$ cat config.mk
export PLATFORM = ihp-sg13g2
export DESIGN_NAME = phase_sequencer
export DESIGN_NICKNAME = d
export VERILOG_FILES = /design/src/rtl/phase_sequencer_pkg.sv /design/src/rtl/phase_sequencer_edge_rise.sv /design/src/rtl/phase_sequencer.sv
export SDC_FILE = /design/constraint.sdc
export NUM_CORES = 1
export LEC_CHECK = 0
export BUFFER_PORTS_ARGS = -buffer_cell sg13g2_buf_2
export CAP_MARGIN = 25
export CORE_MARGIN = 20
export CORE_UTILIZATION = 50
export DETAILED_ROUTE_END_ITERATION = 16
export GPL_TIMING_DRIVEN = 0
export PLACE_DENSITY = 0.74
export SLEW_MARGIN = 10
export SYNTH_ARGS = -nofsm -noshare
export SYNTH_HDL_FRONTEND = slang
export SYNTH_SLANG_ARGS = --single-unit
export TNS_END_PERCENT = 20
$ cat constraint.sdc
create_clock -name clock -period 1.2 [get_ports clock]
set_input_delay 0.24 -clock clock [delete_from_list [all_inputs] [get_ports clock]]
set_output_delay 0.24 -clock clock [all_outputs]
set_load 0.01 [all_outputs]
$ cat src/rtl/phase_sequencer_pkg.sv
// ----------------------------------------------------------------------------
// phase_sequencer_pkg : shared sequencer state encodings and helpers
// Revision 1.0
// ----------------------------------------------------------------------------
`default_nettype none

package phase_sequencer_pkg;

    // 3-bit encodings are stable so debug/LED display logic can decode them.
    typedef enum logic [2:0] {
        S_IDLE   = 3'd0,
        S_RUN    = 3'd1,
        S_STEP   = 3'd2,
        S_DRAIN  = 3'd3,
        S_HALTED = 3'd4
    } seq_state_e;

    function automatic logic is_active(input seq_state_e s);
        return (s == S_RUN) || (s == S_STEP) || (s == S_DRAIN);
    endfunction

endpackage

`default_nettype wire

$ cat src/rtl/phase_sequencer_edge_rise.sv
// ----------------------------------------------------------------------------
// edge_rise : rising-edge detector for a level button/request input
// Revision 1.0
// ----------------------------------------------------------------------------
`default_nettype none

module edge_rise (
    input  logic clock,
    input  logic reset,
    input  logic d,
    output logic rise
);

    logic d_q;

    // History tracks the input on every clock, reset included, so a request
    // held high across reset release is not seen as a fresh edge.
    always_ff @(posedge clock) begin
        d_q <= d;
    end

    assign rise = ~reset & d & ~d_q;

endmodule

`default_nettype wire

$ cat src/rtl/phase_sequencer.sv
// ----------------------------------------------------------------------------
// phase_sequencer : parametrised instruction-phase sequencer with run/step/halt
// Revision 1.0
// ----------------------------------------------------------------------------
`default_nettype none

module phase_sequencer
    import phase_sequencer_pkg::*;
#(
    parameter int N_PHASES = 5,
    parameter int CNT_W    = 16,
    parameter int PHASE_W  = $clog2(N_PHASES)
) (
    input  logic                clock,
    input  logic                reset,
    input  logic                exec,
    input  logic                step,
    input  logic                halt,
    input  logic                stall,
    output logic [N_PHASES-1:0] phase_en,
    output logic [PHASE_W-1:0]  phase,
    output logic                running,
    output logic                halted,
    output logic                cycle_done,
    output logic [CNT_W-1:0]    cycle_count
);

    localparam logic [PHASE_W-1:0] LAST_PHASE = PHASE_W'(N_PHASES - 1);

    logic exec_rise;
    logic step_rise;

    edge_rise u_exec_edge (
        .clock (clock),
        .reset (reset),
        .d     (exec),
        .rise  (exec_rise)
    );

    edge_rise u_step_edge (
        .clock (clock),
        .reset (reset),
        .d     (step),
        .rise  (step_rise)
    );

    seq_state_e         state_q, state_d;
    logic [PHASE_W-1:0] phase_q, phase_d;
    logic               done_q;
    logic [CNT_W-1:0]   count_q;
    logic               active;
    logic               retire;

    always_comb begin
        state_d = state_q;
        phase_d = phase_q;
        active  = is_active(state_q);
        retire  = active & ~stall & (phase_q == LAST_PHASE);

        unique case (state_q)
            S_IDLE: begin
                phase_d = '0;
                if (exec_rise) begin
                    state_d = S_RUN;
                end else if (step_rise) begin
                    state_d = S_STEP;
                end
            end
            S_RUN, S_STEP, S_DRAIN: begin
                if (!stall) begin
                    phase_d = retire ? '0 : phase_q + PHASE_W'(1);
                    // A stop edge landing on the last phase simply ends the cycle.
                    if (retire) begin
                        if (halt) begin
                            state_d = S_HALTED;
                        end else if (state_q == S_RUN && !exec_rise) begin
                            state_d = S_RUN;
                        end else begin
                            state_d = S_IDLE;
                        end
                    end else if (state_q == S_RUN && exec_rise) begin
                        state_d = S_DRAIN;
                    end
                end
            end
            S_HALTED: begin
                phase_d = '0;
                if (exec_rise) begin
                    state_d = S_IDLE;
                end
            end
            default: begin
                state_d = S_IDLE;
                phase_d = '0;
            end
        endcase
    end

    always_ff @(posedge clock) begin
        if (reset) begin
            state_q <= S_IDLE;
            phase_q <= '0;
            done_q  <= 1'b0;
            count_q <= '0;
        end else begin
            state_q <= state_d;
            phase_q <= phase_d;
            done_q  <= retire;
            count_q <= count_q + CNT_W'(retire);
        end
    end

    assign phase_en    = is_active(state_q) ? (N_PHASES'(1) << phase_q) : '0;
    assign phase       = phase_q;
    assign running     = is_active(state_q);
    assign halted      = (state_q == S_HALTED);
    assign cycle_done  = done_q;
    assign cycle_count = count_q;

endmodule

`default_nettype wire
==> summary.txt, run 1 <==
Outcome
  • Status: completed

Power and ir drop
  • Lkg Pwr: 0.106 uW
  • Flop pwr share: 69.6%
  • Design Power: 1660 uW
  • Sw Share: 17.2%
  • Power share of the clock group: 21.1%
  • Power Internal: 1380 uW
  • Comb power frac: 9.4%
  • Net Sw Power: 286 uW
  • Max VDD drop: 3.37 mV
  • Power Density: 467 nW/um^2

Route
  • Post-route ant nets: 0
  • Final wirelength: 5490 microns
  • DR top layer: Metal4
  • Drt first pass iters: 4
  • Vias per std cell: 5.48
  • DRC: 0
  • DR iter-0 viols: 74
  • Metal3 wire len: 2080 microns
  • Vias: 1,402
  • Routed len/inst: 21.4 microns
  • Metal2 WL: 3220 microns
  • DR WL Metal4: 191 microns

Clock network
  • TritonCTS Buffers: 5
  • Count of clock tree sinks: 25
  • H-tree Lvls: 2
  • Worst-skew pair later-pin latency: 0.19 ns
  • Clock Pin Slew Worst Setup and Hold Paths: 0.05 ns
  • TritonCTS clock tree: done
  • CTS root buffer: buf_4
  • Clk buf depth: 2

Floorplan
  • DIE WIDTH: 113 microns
  • Die ar.: 12,800 sq um
  • Tap cells: 0
  • Core area: 4930 sq um
  • Site row count: 18
  • Initial Util: 53.9%
  • Die Y: 113 microns
  • Ports: 33

Placement
  • Pre-CTS WS: -0.325 ns
  • I/O Buffers: 31
  • GP Congestion: 0.491
  • HPWL after detailed placement: 3960 microns

STA
  • Final-report hold violation count: 0
  • Max Slew Vio Count: 0
  • Skew final: 0.00581 ns
  • Minimum clock period: 1.18 ns
  • Max-fanout violation count: 0
  • RSZ-0062 raised after global routing: yes
  • Final setup vio count: 0
  • Worst Tran Pin Value: 0.180 ns
  • Period utilization: 98.4%
  • Setup_tns: 0 ns
  • Hold Slack: 0.140 ns
  • Max Fclk: 0.847 GHz
  • Max_slew headroom: 92.8%
  • Slack of the critical path: 0.0197 ns

Finish
  • Antenna cells: 0
  • Ratio of cells with drive above 1 in the final layout: 27.7%
  • Layout net count: 261
  • Fill cells: 229
  • Syn-to-layout area delta: 33.6%

GRT
  • Aggregate global routing overflow: 0
  • GRT Resource Usage Total: 5.86%
  • Antenna violations before repair: 0
  • Vias in the first global route: 1,277
  • First-pass GRT wire length: 8240 microns
  • Pin count of the biggest net entering global routing: 9

Critical path
  • R2R Path End: cycle_count[15]
  • WP data arrival: 1.26 ns
  • CP max stage cell: dfrbpq_2
  • Max incr delay on CP: 0.21 ns
  • Worst-path cell chain: buf_8 > nor2b_2 > nand4_1 > buf_4 > buf_16 > nor4_2 > mux2_1
  • RR Startpoint: phase[2]
  • Reg-to-reg slack, setup: 0.02 ns
  • Worst reg2reg path depth: 7
  • Critical path class: reg2reg
  • Worst setup EP type: flop
  • Startpoint Class: flop
  • WP data required: 1.28 ns
  • Crit-path max FO: 8

Yosys
  • Top cell type's share of synthesized area: 46.0%
  • Mapped Cells: 168
  • Most numerous cell in the Yosys netlist: dfrbpq_1
  • Dominant cells by area after synthesis: dfrbpq_1, mux2_1, nor2_1, nor4_2, a21oi_1
  • Syn_area_per_cell: 15.8 sq um
  • Seq/Total Area, Yosys: 46.0%
  • Leading area contributor after synthesis: dfrbpq_1
  • Yosys reg bits: 25
  • Synth cell types: 28
  • Synth cell count leaders: dfrbpq_1, nor2_1, nand2_1, a21oi_1, nor2b_1
  • Yosys warns: 1
  • Main synth FF type: dfrbpq_1
  • Post-Syn Area: 2660 sq um

Flow run
  • Number of max-cap violations: 0

Hold path
  • Hold EP: u_step_edge.d_q
  • Hold path cells: 1
  • Hold_sp: step
  • Hold Crit Class: in2reg
-- repair_timing --
action	4_1_cts	5_1_grt
resized for setup	22	13
pin swaps	9	5
hold buffers	0	0
setup endpoints to repair	22	18
setup buffers	9	12
-- how the worst max path moves through the flow --
| stage | startpoint | end | slack [ns] | cells after the start |
|---|---|---|---|---|
| 6_report | phase[2] | cycle_count[15] | 0.02 | 7 |
| 4_1_cts | phase[2] | cycle_count[11] | 0.01 | 7 |
| 2_1_floorplan | cycle_count[5] | cycle_count[12] | 0.04 | 4 |
| 3_5_place_dp | phase[2] | cycle_count[15] | -0.32 | 8 |
| 3_3_place_gp | cycle_count[5] | cycle_count[15] | -0.05 | 4 |
| 5_1_grt | phase[2] | cycle_count[15] | -0.04 | 7 |
-- per-layer routing --
layer   vias up  global-route usage (%)
Metal5        -                       0
Metal4        0                       0
Metal3       38                    8.05
Metal2      609                    16.5
Metal1      755                       -
-- cell usage in the layout (no fill, tap or decap), drive strengths merged, types with 2 or more instances in the layout --
master  instances
nor2           22
tiehi          25
dfrbpq         25
nor3            7
nand4           4
nand2          11
nand3           5
nand3b          2
o21ai           9
nor4           12
or3             4
and4            2
a221oi          2
mux2            9
xnor2           2
or2             4
a21oi          10
buf            71
inv            12
nor2b          11
nand2b          4
-- stage by stage --
| step | area [sq um] | utilization [%] | instances |
|---|---|---|---|
| global placement | 3120 | 63.2 | 223 |
| detailed placement | 3170 | 64.3 | 231 |
| global route | 3550 | 72.1 | 256 |
| finish | 3550 | 72.1 | 256 |
| CTS | 3410 | 69.1 | 245 |
| floorplan | 2830 | - | 192 |
-- sequential cells by signal, summed over array words and instances (netlist names) --
| name | count |
|---|---|
| u_exec_edge.d_q | 1 |
| cycle_count | 16 |
| state_q | 3 |
| phase | 3 |
| cycle_done | 1 |
| u_step_edge.d_q | 1 |
-- cell families after synthesis --
family,synth area share (%)
compound gates,8.46
other cells,0.273
buf+inv,5.12
flops,46.0
xor+xnor,1.09
mux,6.14
simple gates,32.9
-- final cells by class --
class	instances	area [sq um]	area share [%]
Buffer	6	50.8	1.43
Clock buffer	5	72.6	2.04
Clock inverter	3	16.3	0.459
Inverter	9	50.8	1.43
Multi-Input combinational cell	123	1340	37.6
Sequential cell	25	1240	35.0
Tie cell	25	181	5.10
Timing Repair Buffer	60	604	17.0
-- critical path: cells and delay by family, from the launching register on --
kind	cells	cell delay, ns
and+or+nand+nor	3	0.39
buffers and inverters	3	0.29
DFF	1	0.21
muxes	1	0.19
-- power groups by stage --
stage	clock [uW]	combinational, uW	sequential (uW)
5_1_grt	392	172	1160
4_1_cts	358	143	1150
2_1_floorplan	0	82.0	1160
6_report	350	155	1160
3_3_place_gp	0	116	1170
3_5_place_dp	0	125	1170
Power figures use the tool's default switching activity.
==> run 2, diff against run 1 <==
Settings changed: BUFFER_PORTS_ARGS -buffer_cell sg13g2_buf_2 to default, CORE_UTILIZATION 50 to 55, DONT_BUFFER_PORTS from default to 1, PLACE_DENSITY 0.74 to 0.73.
==> summary.txt, run 2 (synthesis gave the netlist of run 1 again) <==
Clock network
  • CTS root buffer: buf_2 (was buf_4)
  • H-tree Lvls: 2 (unchanged)
  • Clock Pin Slew Worst Setup and Hold Paths: 0.08 ns (was 0.05 ns)
  • Worst-skew pair later-pin latency: 0.21 ns (was 0.19 ns)
  • # hold bufs at CTS: 0 (unchanged)
  • TritonCTS clock tree: done (unchanged)
  • Count of clock tree sinks: 25 (unchanged)
  • TritonCTS Buffers: 5 (unchanged)
  • Clk buf depth: 2 (unchanged)

Power and ir drop
  • Flop pwr share: 73.2% (was 69.6%)
  • Net Sw Power: 276 uW (was 286 uW)
  • Design Power: 1570 uW (was 1660 uW)
  • Power Internal: 1290 uW (was 1380 uW)
  • Lkg Pwr: 0.0880 uW (was 0.106 uW)
  • Sw Share: 17.6% (was 17.2%)
  • Comb power frac: 9.5% (was 9.4%)
  • Power Density: 474 nW/um^2 (was 467 nW/um^2)
  • Max VDD drop: 2.64 mV (was 3.37 mV)
  • Power share of the clock group: 17.3% (was 21.1%)

Floorplan
  • DIE WIDTH: 110 microns (was 113 microns)
  • Initial Util: 59.9% (was 53.9%)
  • Die ar.: 12,000 sq um (was 12,800 sq um)
  • Tap cells: 0 (unchanged)
  • Ports: 33 (unchanged)
  • Die Y: 110 microns (was 113 microns)
  • Core area: 4440 sq um (was 4930 sq um)
  • Site row count: 17 (was 18)

Critical path
  • WP data required: 1.29 ns (was 1.28 ns)
  • Startpoint Class: flop (unchanged)
  • Critical path class: reg2reg (unchanged)
  • Crit-path leading delay family: simple AND/OR/NAND/NOR gates (unchanged)
  • Reg-to-reg slack, setup: -0.02 ns (was 0.02 ns)
  • WP data arrival: 1.31 ns (was 1.26 ns)
  • CP bufs+invs: 3 (unchanged)
  • Worst reg2reg path depth: 7 (unchanged)
  • Worst-path cell chain: buf_8 > nor2b_2 > nand4_1 > buf_4 > buf_16 > nor4_2 > mux2_1 (unchanged)
  • Crit-path max FO: 7 (was 8)
  • RR Startpoint: phase[2] (unchanged)
  • R2R Path End: cycle_count[13] (was cycle_count[15])
  • Max incr delay on CP: 0.23 ns (was 0.21 ns)
  • Worst setup EP type: flop (unchanged)
  • CP max stage cell: dfrbpq_2 (unchanged)

GRT
  • Pin count of the biggest net entering global routing: 9 (unchanged)
  • First-pass GRT wire length: 8180 microns (was 8240 microns)
  • Antenna violations before repair: 0 (unchanged)
  • GRT Resource Usage Total: 6.06% (was 5.86%)
  • Aggregate global routing overflow: 0 (unchanged)
  • Vias in the first global route: 1,285 (was 1,277)

Placement
  • HPWL after detailed placement: 3710 microns (was 3960 microns)
  • I/O Buffers: 0 (was 31)
  • GP Congestion: 0.495 (was 0.491)
  • Pre-CTS WS: -0.382 ns (was -0.325 ns)

STA
  • RSZ-0062 raised after global routing: yes (unchanged)
  • Minimum clock period: 1.22 ns (was 1.18 ns)
  • Final setup vio count: 2 (was 0)
  • Period utilization: 102% (was 98.4%)
  • Setup_tns: -0.0264 ns (was 0 ns)
  • Worst Tran Pin Value: 0.192 ns (was 0.180 ns)
  • Max-fanout violation count: 0 (unchanged)
  • Max Slew Vio Count: 0 (unchanged)
  • Slack of the critical path: -0.0205 ns (was 0.0197 ns)
  • Max Fclk: 0.819 GHz (was 0.847 GHz)
  • Max_slew headroom: 92.3% (was 92.8%)
  • Hold Slack: 0.0453 ns (was 0.140 ns)
  • Final-report hold violation count: 0 (unchanged)
  • Skew final: 0.00960 ns (was 0.00581 ns)

Route
  • Post-route ant nets: 0 (unchanged)
  • Vias per std cell: 5.98 (was 5.48)
  • Drt first pass iters: 4 (unchanged)
  • Routed len/inst: 24.3 microns (was 21.4 microns)
  • DR iter-0 viols: 92 (was 74)
  • DRC: 0 (unchanged)
  • Final wirelength: 5390 microns (was 5490 microns)
  • Vias: 1,328 (was 1,402)

Finish
  • Layout net count: 227 (was 261)
  • Number of flip-flops in the largest register: 16 (unchanged)
  • Fill cells: 201 (was 229)
  • Final design utilization: 74.4% (was 72.1%)
  • Ratio of cells with drive above 1 in the final layout: 23.0% (was 27.7%)
  • Most frequent cells in the layout: tiehi, nor2_1, buf_1 (was buf_2, buf_1, tiehi)
  • Most common cell after layout, fill and taps aside: tiehi (was buf_2)
  • Reg area: 1250 sq um (was 1240 sq um)
  • Syn-to-layout area delta: 24.2% (was 33.6%)
  • Antenna cells: 0 (unchanged)
  • Area of the multi-input gates: 1370 sq um (was 1340 sq um)

Outcome
  • Violated checks: setup timing
  • Status: finished with violations (was completed)

Hold path
  • Hold EP: u_step_edge.d_q (unchanged)
  • Hold path cells: 0 (was 1)
  • Hold_sp: step (unchanged)
  • Hold Crit Class: in2reg (unchanged)

Flow run
  • Number of max-cap violations: 0 (unchanged)
run 2: changes by cell type in the layout (fill, tap and decap cells not counted), sizes merged:
cell and delta:
buf -34
run 2: what timing repair did:
action / CTS / global route
setup buffers: 12 / 5
pin swaps: 9 / 9
resized for setup: 33 / 15
endpoints found under the setup margin: 23 / 19
run 2: area by class of cell:
cell class              instances  area share, %
multi-input cells             123           41.4
flip-flops and latches         25           37.8
repair buffers                 24           8.84
tie cells                      25           5.49
plain buffers                   8           3.02
inverters                       9           1.59
clock buffers                   5           1.37
clock inverters                 3          0.494
run 2: power by group through the flow:
stage / Sequential, uW / Combinational, uW / Clock (uW)
2_1_floorplan: 1160 / 82.0 / 0
3_3_place_gp: 1170 / 97.2 / 0
3_5_place_dp: 1170 / 104 / 0
4_1_cts: 1140 / 128 / 280
5_1_grt: 1140 / 164 / 303
6_report: 1150 / 148 / 272
run 2: worst max-delay path by stage:
stage | startpoint | to | slack [ns] | cells past startpoint
5_1_grt | phase[2] | cycle_count[15] | -0.09 | 7
6_report | phase[2] | cycle_count[13] | -0.02 | 7
2_1_floorplan | cycle_count[5] | cycle_count[12] | 0.04 | 4
3_3_place_gp | cycle_count[5] | cycle_count[15] | -0.1 | 4
4_1_cts | phase[2] | cycle_count[13] | -0.03 | 8
3_5_place_dp | phase[2] | cycle_count[13] | -0.38 | 8
run 2: per-stage QoR:
step,cells,cell area [sq um]
global placement,192,2830
finish,222,3300
global route,222,3300
floorplan,192,2830
CTS,218,3240
detailed placement,200,2890
run 2: per-layer routing:
layer	routed length, microns	share of wire, %	track usage, %	vias to the layer above
Metal5	0	0	0	-
Metal3	2100	39	8.51	44
Metal2	3030	56	16.4	599
Metal4	250	4.6	0.434	0
Metal1	-	-	-	685
==> run 3, diff against run 2 <==
Settings changed: MAX_ROUTING_LAYER from default to Metal4, RECOVER_POWER from default to 25.
==> summary.txt, run 3 (synthesis gave the netlist of run 1 again) <==
Clock network
  • Clk buf depth: 2 (unchanged)
  • Worst-skew pair later-pin latency: 0.20 ns (was 0.21 ns)
  • # hold bufs at CTS: 0 (unchanged)
  • TritonCTS clock tree: done (unchanged)
  • H-tree Lvls: 2 (unchanged)
  • Count of clock tree sinks: 25 (unchanged)
  • Clock Pin Slew Worst Setup and Hold Paths: 0.08 ns (about the same)
  • TritonCTS Buffers: 5 (unchanged)
  • CTS root buffer: buf_2 (unchanged)

Power and ir drop
  • Power Internal: 1290 uW (about the same)
  • Net Sw Power: 270 uW (was 276 uW)
  • Power share of the clock group: 17.0% (was 17.3%)
  • Lkg Pwr: 0.0889 uW (was 0.0880 uW)
  • Sw Share: 17.3% (was 17.6%)
  • Design Power: 1560 uW (was 1570 uW)
  • Power Density: 474 nW/um^2 (about the same)
  • Comb power frac: 9.5% (about the same)
  • Flop pwr share: 73.5% (was 73.2%)
  • Max VDD drop: 2.57 mV (was 2.64 mV)

Finish
  • Layout net count: 228 (was 227)
  • Reg area: 1240 sq um (was 1250 sq um)
  • Fill cells: 200 (was 201)
  • Final design utilization: 74.0% (was 74.4%)
  • Most frequent cells in the layout: tiehi, buf_1, nor2_1 (was tiehi, nor2_1, buf_1)
  • Syn-to-layout area delta: 23.6% (was 24.2%)
  • Antenna cells: 0 (unchanged)
  • Most common cell after layout, fill and taps aside: tiehi (unchanged)
  • Number of flip-flops in the largest register: 16 (unchanged)
  • Ratio of cells with drive above 1 in the final layout: 20.6% (was 23.0%)
  • Area of the multi-input gates: 1370 sq um (unchanged)

Hold path
  • Hold path cells: 0 (unchanged)
  • Hold Crit Class: in2reg (unchanged)

Floorplan
  • Ports: 33 (unchanged)
  • Site row count: 17 (unchanged)
  • Die ar.: 12,000 sq um (unchanged)
  • Core area: 4440 sq um (unchanged)
  • DIE WIDTH: 110 microns (unchanged)
  • Initial Util: 59.9% (unchanged)
  • Die Y: 110 microns (unchanged)
  • Tap cells: 0 (unchanged)

STA
  • Minimum clock period: 1.22 ns (about the same)
  • Max Fclk: 0.818 GHz (was 0.819 GHz)
  • Max-fanout violation count: 0 (unchanged)
  • RSZ-0062 raised after global routing: yes (unchanged)
  • Max Slew Vio Count: 0 (unchanged)
  • Skew final: 0.00689 ns (was 0.00960 ns)
  • Worst Tran Pin Value: 0.194 ns (was 0.192 ns)
  • Slack of the critical path: -0.0218 ns (was -0.0205 ns)
  • Period utilization: 102% (about the same)
  • Setup_tns: -0.0398 ns (was -0.0264 ns)
  • Final-report hold violation count: 0 (unchanged)
  • Max_slew headroom: 92.3% (about the same)
  • Final setup vio count: 3 (was 2)

Critical path
  • Startpoint Class: flop (unchanged)
  • Crit-path max FO: 8 (was 7)
  • Critical path class: reg2reg (unchanged)
  • Worst reg2reg path depth: 7 (unchanged)
  • WP data arrival: 1.31 ns (about the same)
  • Worst setup EP type: flop (unchanged)
  • WP data required: 1.29 ns (about the same)

GRT
  • Antenna violations before repair: 0 (unchanged)
  • Vias in the first global route: 1,300 (was 1,285)
  • Aggregate global routing overflow: 0 (unchanged)
  • GRT Resource Usage Total: 8.43% (was 6.06%)
  • Pin count of the biggest net entering global routing: 9 (unchanged)
  • First-pass GRT wire length: 8160 microns (was 8180 microns)

Placement
  • Pre-CTS WS: -0.382 ns (unchanged)
  • HPWL after detailed placement: 3710 microns (unchanged)
  • GP Congestion: 0.610 (was 0.495)
  • I/O Buffers: 0 (unchanged)

Route
  • Drt first pass iters: 4 (unchanged)
  • Final wirelength: 5400 microns (was 5390 microns)
  • Vias: 1,352 (was 1,328)
  • Routed len/inst: 24.2 microns (was 24.3 microns)
  • DRC: 0 (unchanged)
  • Vias per std cell: 6.06 (was 5.98)
  • DR iter-0 viols: 65 (was 92)
  • Post-route ant nets: 0 (unchanged)

Outcome
  • Status: finished with violations (unchanged)
  • Violated checks: setup timing (unchanged)

Flow run
  • Number of max-cap violations: 0 (unchanged)
run 3: changes by cell type in the layout (fill, tap and decap cells not counted), sizes merged:
cell	previous run	this run
buf	37	38
run 3: per-stage QoR:
step	cells	hold WS [ns]	instance area (sq um)
after floorplan	192	0.272	2830
final	223	0.0514	3290
after detailed placement	200	0.273	2890
after global routing	223	0.0148	3290
after CTS	218	0.0391	3240
after global placement	192	0.273	2830
run 3: per-layer routing:
layer / part of all wire, % / global-route usage, % / wire length [microns]
Metal5: 0 / - / 0
Metal4: 5.1 / 0.434 / 274
Metal3: 39 / 8.57 / 2100
Metal2: 56 / 16.2 / 3030
run 3: area by class of cell:
cell class | count | area share [%]
multi-input cells | 123 | 41.6
flip-flops and latches | 25 | 37.7
repair buffers | 25 | 8.61
tie cells | 25 | 5.52
plain buffers | 8 | 3.04
inverters | 9 | 1.60
clock buffers | 5 | 1.38
clock inverters | 3 | 0.497
run 3: critical path, stage by stage (launching register included):
cell and delay [ns]:
dfrbpq_2 0.23, buf_8 0.08, nor2b_2 0.11, nand4_1 0.15, buf_4 0.13, buf_16 0.08
nor4_2 0.15, mux2_1 0.20
run 3: power by group through the flow:
stage | registers, uW | clock network (uW) | logic (uW)
after floorplan | 1160 | 0 | 82.0
after global placement | 1170 | 0 | 97.2
after detailed placement | 1170 | 0 | 104
after CTS | 1140 | 280 | 128
after global routing | 1140 | 304 | 164
final | 1150 | 265 | 148
run 3: timing repair:
item | CTS | global route
resized for setup | 33 | 15
setup buffers | 12 | 6
pin swaps | 9 | 9
endpoints found under the setup margin | 23 | 19
run 3: worst paths after layout:
| path | slack [ns] | startpoint | to |
|---|---|---|---|
| max | -0.02 | phase[2] | cycle_count[13] |
| min | 0.05 | step | u_step_edge.d_q |
| max reg2reg | -0.02 | phase[2] | cycle_count[13] |
| min reg2reg | 0.33 | state_q[0] | state_q[0] |
